==> config.mk <==
export PLATFORM = asap7
export DESIGN_NAME = fifo_rd_stream
export DESIGN_NICKNAME = d
export VERILOG_FILES = /design/src/rtl/fifo_stream_pkg.sv /design/src/rtl/stream_skid_buf.sv /design/src/rtl/fifo_rd_stream.sv
export SDC_FILE = /design/constraint.sdc
export NUM_CORES = 1
export LEC_CHECK = 0
export BUFFER_PORTS_ARGS = -buffer_cell BUFx3_ASAP7_75t_R
export CAP_MARGIN = 20
export CORE_ASPECT_RATIO = 0.8
export CORE_UTILIZATION = 35
export CORNER = TC
export DETAILED_ROUTE_END_ITERATION = 7
export HOLD_SLACK_MARGIN = 12.0
export MAX_ROUTING_LAYER = M5
export PLACE_DENSITY = 0.54
export SYNTH_ARGS = -nofsm -noshare
export SYNTH_HDL_FRONTEND = slang
export SYNTH_SLANG_ARGS = --single-unit
==> constraint.sdc <==
# times in ps, capacitances in fF
create_clock -name rclk -period 180 [get_ports rclk]
set_clock_uncertainty 15 [all_clocks]
set_input_delay 36 -clock rclk [delete_from_list [all_inputs] [get_ports rclk]]
set_output_delay 36 -clock rclk [all_outputs]
set_load 10 [all_outputs]
==> src/rtl/fifo_stream_pkg.sv <==
// rtl/fifo_stream_pkg.sv - shared FSM state type and output buffer depth for the FIFO read streamer
package fifo_stream_pkg;

  typedef enum logic [1:0] {
    ST_IDLE  = 2'd0,
    ST_RUN   = 2'd1,
    ST_DRAIN = 2'd2
  } state_e;

  localparam int BUF_DEPTH = 2;

endpackage

==> src/rtl/stream_skid_buf.sv <==
// rtl/stream_skid_buf.sv - 2-entry ordered output buffer; head entry drives the downstream stream
module stream_skid_buf
  import fifo_stream_pkg::*;
#(
  parameter int DW = 8
) (
  input  logic          clk,
  input  logic          rst_n,
  input  logic          wr_en,
  input  logic [DW-1:0] wr_data,
  input  logic          wr_last,
  input  logic          rd_en,
  output logic          m_valid,
  output logic [DW-1:0] m_data,
  output logic          m_last,
  output logic [1:0]    cnt
);

  localparam int PW = $clog2(BUF_DEPTH);

  logic [DW-1:0] data_q [BUF_DEPTH];
  logic [DW-1:0] data_d [BUF_DEPTH];
  logic [BUF_DEPTH-1:0] last_q, last_d;
  logic [PW-1:0] rd_ptr_q, rd_ptr_d;
  logic [PW-1:0] wr_ptr_q, wr_ptr_d;
  logic [1:0]    cnt_q, cnt_d;

  // Pointers wrap naturally because the depth is a power of two.
  always_comb begin
    data_d   = data_q;
    last_d   = last_q;
    rd_ptr_d = rd_ptr_q;
    wr_ptr_d = wr_ptr_q;
    cnt_d    = cnt_q;
    if (wr_en) begin
      data_d[wr_ptr_q] = wr_data;
      last_d[wr_ptr_q] = wr_last;
      wr_ptr_d         = wr_ptr_q + PW'(1);
    end
    if (rd_en) begin
      rd_ptr_d = rd_ptr_q + PW'(1);
    end
    case ({wr_en, rd_en})
      2'b10:   cnt_d = cnt_q + 2'd1;
      2'b01:   cnt_d = cnt_q - 2'd1;
      default: cnt_d = cnt_q;
    endcase
  end

  always_ff @(posedge clk or negedge rst_n) begin
    if (!rst_n) begin
      for (int i = 0; i < BUF_DEPTH; i++) begin
        data_q[i] <= '0;
      end
      last_q   <= '0;
      rd_ptr_q <= '0;
      wr_ptr_q <= '0;
      cnt_q    <= '0;
    end else begin
      data_q   <= data_d;
      last_q   <= last_d;
      rd_ptr_q <= rd_ptr_d;
      wr_ptr_q <= wr_ptr_d;
      cnt_q    <= cnt_d;
    end
  end

  assign m_valid = (cnt_q != 2'd0);
  assign m_data  = data_q[rd_ptr_q];
  assign m_last  = m_valid & last_q[rd_ptr_q];
  assign cnt     = cnt_q;

endmodule

==> src/rtl/fifo_rd_stream.sv <==
// rtl/fifo_rd_stream.sv - streams words out of a registered-read FIFO into a packetised valid/ready stream
module fifo_rd_stream
  import fifo_stream_pkg::*;
#(
  parameter int DW      = 8,
  parameter int PKT_LEN = 16
) (
  input  logic          rclk,
  input  logic          rrst_n,
  input  logic          en,
  input  logic          rempty,
  input  logic [DW-1:0] rdata,
  output logic          rinc,
  output logic          m_valid,
  input  logic          m_ready,
  output logic [DW-1:0] m_data,
  output logic          m_last,
  output logic          busy
);

  localparam int BW = (PKT_LEN > 2) ? $clog2(PKT_LEN) : 1;
  localparam logic [BW-1:0] LAST_BEAT = BW'(PKT_LEN - 1);

  state_e        state_q, state_d;
  logic          inflight_q, inflight_d;
  logic [BW-1:0] beat_q, beat_d;
  logic [1:0]    buf_cnt;
  logic          pop;
  logic [2:0]    credit;

  assign pop = m_valid & m_ready;

  // Words already committed to the buffer after this cycle's pop; a new read only
  // issues when its data is guaranteed a free slot on arrival.
  assign credit = {1'b0, buf_cnt} + {2'b00, inflight_q} - {2'b00, pop};
  assign rinc   = (state_q == ST_RUN) & ~rempty & (credit < 3'(BUF_DEPTH));
  assign busy   = (state_q != ST_IDLE);

  always_comb begin
    state_d = state_q;
    case (state_q)
      ST_IDLE:  if (en) state_d = ST_RUN;
      ST_RUN:   if (!en) state_d = ST_DRAIN;
      ST_DRAIN: begin
        if (en) begin
          state_d = ST_RUN;
        end else if (!inflight_q && (buf_cnt == 2'd0)) begin
          state_d = ST_IDLE;
        end
      end
      default:  state_d = ST_IDLE;
    endcase
  end

  always_comb begin
    inflight_d = rinc;
    beat_d     = beat_q;
    if (inflight_q) begin
      beat_d = (beat_q == LAST_BEAT) ? '0 : beat_q + BW'(1);
    end
  end

  always_ff @(posedge rclk or negedge rrst_n) begin
    if (!rrst_n) begin
      state_q    <= ST_IDLE;
      inflight_q <= 1'b0;
      beat_q     <= '0;
    end else begin
      state_q    <= state_d;
      inflight_q <= inflight_d;
      beat_q     <= beat_d;
    end
  end

  stream_skid_buf #(
    .DW(DW)
  ) u_buf (
    .clk     (rclk),
    .rst_n   (rrst_n),
    .wr_en   (inflight_q),
    .wr_data (rdata),
    .wr_last (beat_q == LAST_BEAT),
    .rd_en   (pop),
    .m_valid (m_valid),
    .m_data  (m_data),
    .m_last  (m_last),
    .cnt     (buf_cnt)
  );

endmodule

==> impl_metrics.py, run 1 <==
metrics = {
    "outcome": {
        "run_status": "finished, violations left",
        "violations": "setup timing",
    },
    "power": {
        "power_density_mw_per_mm2": 39300,
        "p_total_mw": 1.31,
        "peakVddDrop_v": 0.00979,
        "p_leak_nw": 26.8,
    },
    "detailed_routing": {
        "routed_wl_um": 438,
        "avgViaCountPerCell": 5.42,
        "antenna_left": 0,
        "wl_m2_um": 169,
        "detail_route.first_pass.iterations": 2,
        "route.m4.wl_um": 29,
        "vias": 1631,
        "drt_iter0_drc": 35,
        "wl_m3_um": 221,
        "drc": 0,
        "wire_per_inst_um": 1.46,
    },
    "clock_tree": {
        "cts_inserted_buffers": 5,
        "cts_root_buffer": "BUFx2",
        "postCtsHoldBufs": 21,
        "path_clk_slew_ps": 26,
        "clk_latency_ps": 49,
        "cts_tree": "built",
        "clk_path_buf_depth": 2,
        "clock_sinks": 29,
        "htree_levels": 2,
    },
    "sta": {
        "slew_headroom_pct": 59.4,
        "tightest_slew_ps": 130,
        "hold_viol_final": 0,
        "period_share_pct": 154,
        "max_freq_ghz": 3.60,
        "fin_hold_ws_ps": 1.34,
        "rsz0062_at_grt": "true",
        "slew_viol_final": 0,
        "setup_ws_ps": -97.8,
        "final-setup-viol-count": 40,
        "fin_crit_ps": 278,
    },
    "worst_setup_path": {
        "cp_top_family": "flip-flops",
        "cp-end-kind": "primary output",
        "worst_ep_required_time_ps": 129,
        "worstPathArrival_ps": 227,
        "cpMostUsedCell": "AO21x1",
        "worst-path-max-fanout": 4,
        "crit_buf_inv": 1,
        "cp_slowest_cell": "DFFASRHQNx1",
        "cp_cell_sequence": "AO21x1 -> AO21x1 -> AND3x4 -> BUFx12f",
        "cp_slowest_stage_delay_ps": 75,
        "cp-start-kind": "flip-flop",
        "critPathKind": "flip-flop to primary output",
    },
    "synth": {
        "synthCells": 141,
        "yosysWarningCount": 1,
        "ys_ff_latch": 29,
        "synth_area_um2": 20.8,
        "synth.distinct_cells": 22,
        "synth-seq-area-share_pct": 52.9,
        "avgSynthCellArea_um2": 0.147,
    },
    "global_routing": {
        "grt-ovfl-total": 0,
        "grt_max_degree": 30,
        "grt_pass1_vias": 1659,
        "grt_pass1_wl_um": 732,
        "track_usage_pct": 7.99,
    },
    "layout": {
        "num_antenna_cells": 0,
        "area_delta_synth_final_pct": 59.8,
        "nNetsFinal": 263,
        "layout-drive-gt1-share_pct": 52.6,
    },
    "floorplanning": {
        "boundaryPins": 25,
        "placementRows": 25,
        "die_area_um2": 94.4,
        "dieWidth_um": 10.6,
        "start_util_pct": 35.8,
        "core_region_area_um2": 58.0,
        "die_y_um": 8.89,
    },
    "place": {
        "place.gp.congestion": 0.547,
        "dp_hpwl_um": 286,
        "portBuffers": 24,
    },
    "flow_run": {
        "drv_cap": 0,
    },
    "min_path": {
        "min_path_type": "input port to flip-flop",
    },
}
[placed cells by master, fill, tap and decap left out, drive strengths merged]
master,synthesis,routed
OA21,13,13
AND2,2,2
OAI21,1,1
AOI21,2,2
OR3,1,1
OA211,2,2
AO21,18,18
OR2,2,2
NOR2,12,12
BUF,6,88
INV,21,21
XOR2,4,4
XNOR2,2,2
NAND2,14,14
OR4,1,1
TIEHI,1,29
AND3,10,10
DFFASRHQN,29,29
[where the power goes]
part | total, mW | leakage (nW) | switching [mW] | internal (mW)
Combinational | 0.772 | 20.7 | 0.389 | 0.382
Clock | 0.153 | 1.13 | 0.0649 | 0.0882
Sequential | 0.381 | 4.92 | 0.0798 | 0.301
Total | 1.31 | 26.8 | 0.534 | 0.772
[cell families (layout without fill, tap and decap cells)]
family,Yosys count,count (layout),synth area share [%]
DFF,29,29,52.9
and+or+nand+nor,42,42,18.0
xor gates and xnor gates,6,6,4.63
other,1,29,0.211
buffers and inverters,27,109,7.44
AOI/OAI and AO/OA,36,36,16.8
[worst min-delay path: cells and delay by family]
| kind | cells | cell delay (ps) |
|---|---|---|
| buffers and inverters | 2 | 19 |
| AND/OR/NAND/NOR | 1 | 26 |
[sequential cells by signal (all words and copies together), names as in the netlist]
name / cells
beat_q: 4
state_q: 2
inflight_q: 1
u_buf.last_q: 2
u_buf.cnt: 2
u_buf.wr_ptr_q: 1
u_buf.rd_ptr_q: 1
u_buf.data_q: 16
[what timing repair did]
| action | CTS | global route |
|---|---|---|
| hold endpoints to repair | 49 | 1 |
| gates resized for setup | 41 | 12 |
| setup buffers | 6 | 1 |
| setup endpoints to repair | 37 | 40 |
| pin swaps | 5 | 15 |
| cloned | 1 | 1 |
[final cells by class]
class	instances	area, um^2
clock buffers	8	0.919
fillers	319	24.8
inverters	21	0.977
multi-input cells	84	9.36
flip-flops and latches	29	11.0
well taps	50	1.46
tie cells	29	1.27
repair buffers	80	8.22
[path summary, 6_finish.rpt]
kind	start	endpoint	slack (ps)	cells after the start
min reg2reg	u_buf.last_q[1]	u_buf.last_q[1]	56	2
min in group asynchronous	rrst_n	u_buf.data_q[7]	19	3
max	u_buf.cnt[1]	rinc	-98	4
max in group asynchronous	rrst_n	u_buf.rd_ptr_q	99	3
min	rempty	inflight_q	1	3
max reg2reg	u_buf.cnt[1]	state_q[1]	-48	6
[per-layer routing]
layer | track usage [%] | part of all wire, %
M6 | - | 0
M5 | 2.24 | 3.9
M3 | 12.3 | 50
M4 | 2.25 | 6.6
M2 | 13.2 | 39
M7 | - | 0
[per-stage QoR]
step,setup slack (ps),util [%],setup TNS [ps],std cells,cell area (um^2)
3_5_place_dp,-46.4,48.2,-1048,265,27.9
5_1_grt,-107,57.3,-2083,301,33.2
4_1_cts,-98.4,56.1,-1980,300,32.5
6_report,-97.8,57.3,-1851,301,33.2
2_1_floorplan,-50.3,-,-535,169,22.6
3_3_place_gp,-41.7,48.2,-1018,265,27.9
[cell usage after synthesis, drive strengths merged]
cell type   n  area [um^2]
AND3       10        0.875
OAI21       1        0.117
NOR2       12         1.11
XOR2        4        0.642
DFFASRHQN  29         11.0
AOI21       2        0.233
NAND2      14         1.22
BUF         6        0.612
OA21       13         1.33
TIEHI       1       0.0437
AND2        2        0.175
OR3         1       0.0875
INV        21        0.933
AO21       18         1.57
OR2         2        0.175
OA211       2        0.233
OR4         1        0.102
XNOR2       2        0.321
(Power assumes the default switching activity.)
==> run 2, diff against run 1 <==
Settings changed: BUFFER_PORTS_ARGS -buffer_cell BUFx3_ASAP7_75t_R to unset, CTS_BUF_LIST set to BUFx4_ASAP7_75t_R BUFx8_ASAP7_75t_R BUFx16f_ASAP7_75t_R, DONT_BUFFER_PORTS set to 1, PLACE_DENSITY 0.54 to 0.5.
==> impl_metrics.py, run 2 (synthesis results as in run 1) <==
metrics = {
    "floorplanning": {
        "start_util_pct": 35.8,
        "core_region_area_um2": 58.0,
        "placementRows": 25,
        "boundaryPins": 25,
        "die_area_um2": 94.4,
        "die_y_um": 8.89,
        "dieWidth_um": 10.6,
    },
    "layout": {
        "layout_commonest_cell": "BUFx2",
        "max_flop_register": "u_buf.data_q",
        "layout_common_cells": "36 x BUFx2, 29 x DFFASRHQNx1, 29 x TIEHIx1",
        "stdcell_count": 284,
        "reg_top3": "u_buf.data_q (16), beat_q (4)",
        "layout-drive-gt1-share_pct": 43.6,
        "utilization_pct": 51.3,
        "largest_reg_flops": 16,
        "area_delta_synth_final_pct": 43.1,
        "nNetsFinal": 246,
        "num_antenna_cells": 0,
    },
    "worst_setup_path": {
        "cp_cell_sequence": "BUFx3 -> NAND2x2 -> OA211x2",
        "worst-path-max-fanout": 3,
        "worstPathArrival_ps": 213,
        "critPathKind": "flip-flop to primary output",
        "cp-start-kind": "flip-flop",
        "cp_slowest_stage_delay_ps": 64,
        "cp-end-kind": "primary output",
        "worst_ep_required_time_ps": 129,
        "cp_slowest_cell": "DFFASRHQNx1",
        "cp_top_family": "flip-flops",
        "crit_buf_inv": 1,
    },
    "outcome": {
        "violations": "setup timing",
        "run_status": "finished, violations left",
    },
    "clock_tree": {
        "cts_inserted_buffers": 5,
        "cts_root_buffer": "BUFx4",
        "path_clk_slew_ps": 19,
        "clock_sinks": 29,
        "htree_levels": 2,
        "clk_latency_ps": 53,
        "clk_path_buf_depth": 2,
        "cts_tree": "built",
    },
    "sta": {
        "tightest_slew_ps": 128,
        "setup_ws_ps": -83.7,
        "rsz0062_at_grt": "true",
        "max_freq_ghz": 3.79,
        "final-setup-viol-count": 39,
        "fin_crit_ps": 264,
        "slew_headroom_pct": 60.0,
        "fin_hold_ws_ps": 14.3,
        "slew_viol_final": 0,
        "period_share_pct": 147,
        "hold_viol_final": 0,
        "fin_tns_setup_ps": -1718,
    },
    "detailed_routing": {
        "routed_wl_um": 395,
        "avgViaCountPerCell": 5.21,
        "route.m4.wl_um": 26,
        "wire_per_inst_um": 1.39,
        "drc": 0,
        "detail_route.first_pass.iterations": 2,
        "wl_m3_um": 184,
        "drt_iter0_drc": 17,
        "antenna_left": 0,
        "wl_m2_um": 165,
        "vias": 1479,
    },
    "flow_run": {
        "drv_cap": 0,
    },
    "min_path": {
        "min_path_type": "input port to flip-flop",
    },
    "place": {
        "dp_hpwl_um": 275,
        "portBuffers": 0,
        "dp.cells": 238,
        "dp_slack_ps": -41.9,
        "place.gp.congestion": 0.536,
    },
    "global_routing": {
        "grt-ovfl-total": 0,
        "track_usage_pct": 7.39,
        "grt_pass1_wl_um": 673,
        "grt_pass1_vias": 1493,
        "grt_max_degree": 30,
    },
    "power": {
        "peakVddDrop_v": 0.00728,
        "power_density_mw_per_mm2": 36900,
        "p_leak_nw": 21.5,
    },
}
run 2: cell count changes in the layout (fill, tap and decap cells not counted), moves of 2 or more:
cell / previous run / this run
BUFx2: 27 / 36
BUFx3: 35 / 17
BUFx4: 0 / 8
BUFx6f: 20 / 9
BUFx8: 2 / 0
NAND2x1: 2 / 11
NAND2x2: 12 / 3
NOR2x1: 7 / 11
NOR2x2: 5 / 1
run 2: through the flow:
stage	power, mW	area [um^2]
global route	1.14	29.7
detailed placement	0.921	25.7
CTS	1.11	29.7
floorplan	0.854	22.6
global placement	0.916	25.7
finish	1.10	29.7
run 2: final timing paths:
kind / slack, ps / endpoint / from / cells after the start
worst max-delay path: -84 / m_last / u_buf.cnt[1] / 3
worst min-delay path: 14 / u_buf.cnt[1] / m_ready / 4
worst max register to register: -42 / u_buf.last_q[1] / inflight_q / 6
max in group asynchronous: 103 / u_buf.data_q[0] / rrst_n / 3
worst min register to register: 58 / u_buf.data_q[12] / u_buf.data_q[12] / 2
min in group asynchronous: 16 / u_buf.cnt[1] / rrst_n / 3
run 2: metal layers:
layer	global-route usage (%)	part of all wire, %
M2	12.4	42
M3	10.9	47
M4	2.56	6.6
M5	2.01	4.6
M6	-	0
M7	-	0
run 2: final cells by class:
class / instances / area (um^2)
clock buffer: 8 / 0.816
fill: 325 / 28.2
inverter: 21 / 0.962
multi-input combinational: 84 / 8.54
sequential: 29 / 11.0
tap: 50 / 1.46
tie: 29 / 1.27
timing repair buffer: 63 / 5.69
run 2: power by group:
group	leakage (nW)	switching (mW)	internal, mW
clock network	0.955	0.0612	0.0791
logic	15.6	0.341	0.246
registers	4.92	0.0673	0.302
run 2: timing repair:
item | 4_1_cts | 5_1_grt
cloned | 0 | 0
resized for setup | 10 | 0
hold endpoints to repair | 51 | 1
setup endpoints to repair | 39 | 39
pin swaps | 4 | 3
hold buffers | 35 | 1
setup buffers | 3 | 1
run 2: worst min-delay path: cells and delay by family:
family / cells / cell delay (ps)
buffers and inverters: 2 / 40
AO/OA/AOI/OAI: 1 / 10
AND/OR/NAND/NOR: 1 / 11
==> run 3, diff against run 2 <==
Settings changed: CORE_UTILIZATION 35 to 45, MAX_ROUTING_LAYER M5 to unset, PLACE_DENSITY 0.5 to 0.61.
==> impl_metrics.py, run 3 (synthesis results as in run 1) <==
metrics = {
    "worst_setup_path": {
        "worst_ep_required_time_ps": 129,
        "cp-end-kind": "primary output",
        "cp_slowest_cell": "DFFASRHQNx1",
        "critPathKind": "flip-flop to primary output",
        "worst-path-max-fanout": 4,
        "crit_buf_inv": 1,
        "cp_cell_sequence": "BUFx3 -> NAND2x2 -> OA211x2",
        "cp-start-kind": "flip-flop",
        "worstPathArrival_ps": 219,
        "cp_top_family": "flip-flops",
        "cp_slowest_stage_delay_ps": 72,
        "regToRegSetupSlack_ps": -48,
    },
    "layout": {
        "layout_commonest_cell": "BUFx2",
        "largest_reg_flops": 16,
        "area_delta_synth_final_pct": 41.3,
        "nNetsFinal": 246,
        "num_antenna_cells": 0,
        "layout-drive-gt1-share_pct": 43.3,
        "reg_top3": "u_buf.data_q (16), beat_q (4)",
        "layout_common_cells": "36 x BUFx2, 29 x DFFASRHQNx1, 29 x TIEHIx1",
        "max_flop_register": "u_buf.data_q",
    },
    "global_routing": {
        "grt_pass1_wl_um": 645,
        "grt_max_degree": 30,
        "grtUsagem4_pct": 2.72,
        "use_m2_pct": 13.9,
        "grt-ovfl-total": 0,
        "globalRoute.busiestLayer": "M2",
        "track_usage_pct": 6.51,
        "grt_util_m3_pct": 13.1,
        "grt_pass1_vias": 1484,
    },
    "sta": {
        "slew_headroom_pct": 60.3,
        "tightest_slew_ps": 127,
        "slew_viol_final": 0,
        "max_freq_ghz": 3.70,
        "fin_crit_ps": 270,
        "rsz0062_at_grt": "true",
        "period_share_pct": 150,
        "hold_viol_final": 0,
        "final-setup-viol-count": 40,
        "fin_tns_setup_ps": -1716,
        "setup_ws_ps": -90.2,
    },
    "clock_tree": {
        "htree_levels": 2,
        "path_clk_slew_ps": 18,
        "cts_tree": "built",
        "clock_sinks": 29,
        "cts_inserted_buffers": 5,
        "clk_path_buf_depth": 2,
        "clk_latency_ps": 52,
        "cts_root_buffer": "BUFx4",
    },
    "min_path": {
        "min_path_type": "input port to flip-flop",
    },
    "floorplanning": {
        "placementRows": 22,
        "start_util_pct": 46.3,
        "die_area_um2": 77.5,
        "die_y_um": 8.08,
        "core_region_area_um2": 44.9,
        "boundaryPins": 25,
        "dieWidth_um": 9.60,
    },
    "outcome": {
        "violations": "setup timing",
        "run_status": "finished, violations left",
    },
    "detailed_routing": {
        "avgViaCountPerCell": 5.38,
        "routed_wl_um": 374,
        "drc": 0,
        "vias": 1489,
        "wire_per_inst_um": 1.35,
        "antenna_left": 0,
        "drt_iter0_drc": 39,
        "detail_route.first_pass.iterations": 2,
    },
    "flow_run": {
        "drv_cap": 0,
    },
    "place": {
        "place.gp.congestion": 0.508,
        "dp_hpwl_um": 272,
        "portBuffers": 0,
        "dp_slack_ps": -41.7,
    },
    "power": {
        "power_density_mw_per_mm2": 37100,
        "p_leak_nw": 21.1,
        "p_total_mw": 1.09,
        "peakVddDrop_v": 0.0140,
    },
}
[run 3: cell count changes in the layout (fill, tap and decap cells not counted), sizes merged]
cell / delta
BUF: -1
[run 3: path summary, 6_finish.rpt]
kind	start	endpoint	cells after the start
worst max-delay path	u_buf.cnt[1]	m_last	3
worst min-delay path	m_ready	u_buf.cnt[0]	3
worst max register to register	u_buf.cnt[1]	state_q[1]	6
worst min register to register	u_buf.last_q[1]	u_buf.last_q[1]	2
max in group asynchronous	rrst_n	u_buf.cnt[1]	3
min in group asynchronous	rrst_n	u_buf.data_q[2]	3
[run 3: metrics by stage]
stage | cells | util [%] | instance area (um^2) | hold slack [ps]
global placement | 231 | 56.4 | 25.3 | 0.323
global route | 277 | 65.4 | 29.3 | 14.0
detailed placement | 231 | 56.4 | 25.3 | 0.222
finish | 277 | 65.4 | 29.3 | 14.9
CTS | 276 | 65.2 | 29.3 | 14.1
floorplan | 169 | - | 22.6 | -0.163
[run 3: layout make-up]
class / instances / area, um^2
Tap cell: 44 / 1.28
Fill cell: 262 / 15.6
Inverter: 21 / 0.962
Sequential cell: 29 / 11.0
Clock buffer: 7 / 0.787
Tie cell: 29 / 1.27
Timing Repair Buffer: 63 / 5.51
Multi-Input combinational cell: 84 / 8.54
[run 3: timing repair]
item / in CTS / in global routing
hold buffers: 36 / 0
gates resized for setup: 8 / 1
setup buffers: 3 / 2
endpoints found under the setup margin: 40 / 40
endpoints found under the hold margin: 51 / 0
pin swaps: 2 / 2
cloned: 0 / 0
[run 3: power breakdown]
group / switching (mW) / total, mW / internal, mW
Sequential: 0.0694 / 0.372 / 0.303
Clock: 0.0589 / 0.137 / 0.0782
Combinational: 0.338 / 0.579 / 0.242
Total: 0.466 / 1.09 / 0.622
[run 3: routing by layer]
layer | part of all wire [%] | wire length [um]
M7 | 0 | 0
M6 | 0 | 0
M5 | 3.7 | 14
M4 | 10 | 39
M3 | 49 | 184
M2 | 36 | 136
[run 3: worst register-to-register path: stages (launching register included)]
cell and delay, ps:
DFFASRHQNx1 72, BUFx3 30, NAND2x2 12, BUFx6f 21, BUFx6f 16, OA211x2 24
OA21x2 21
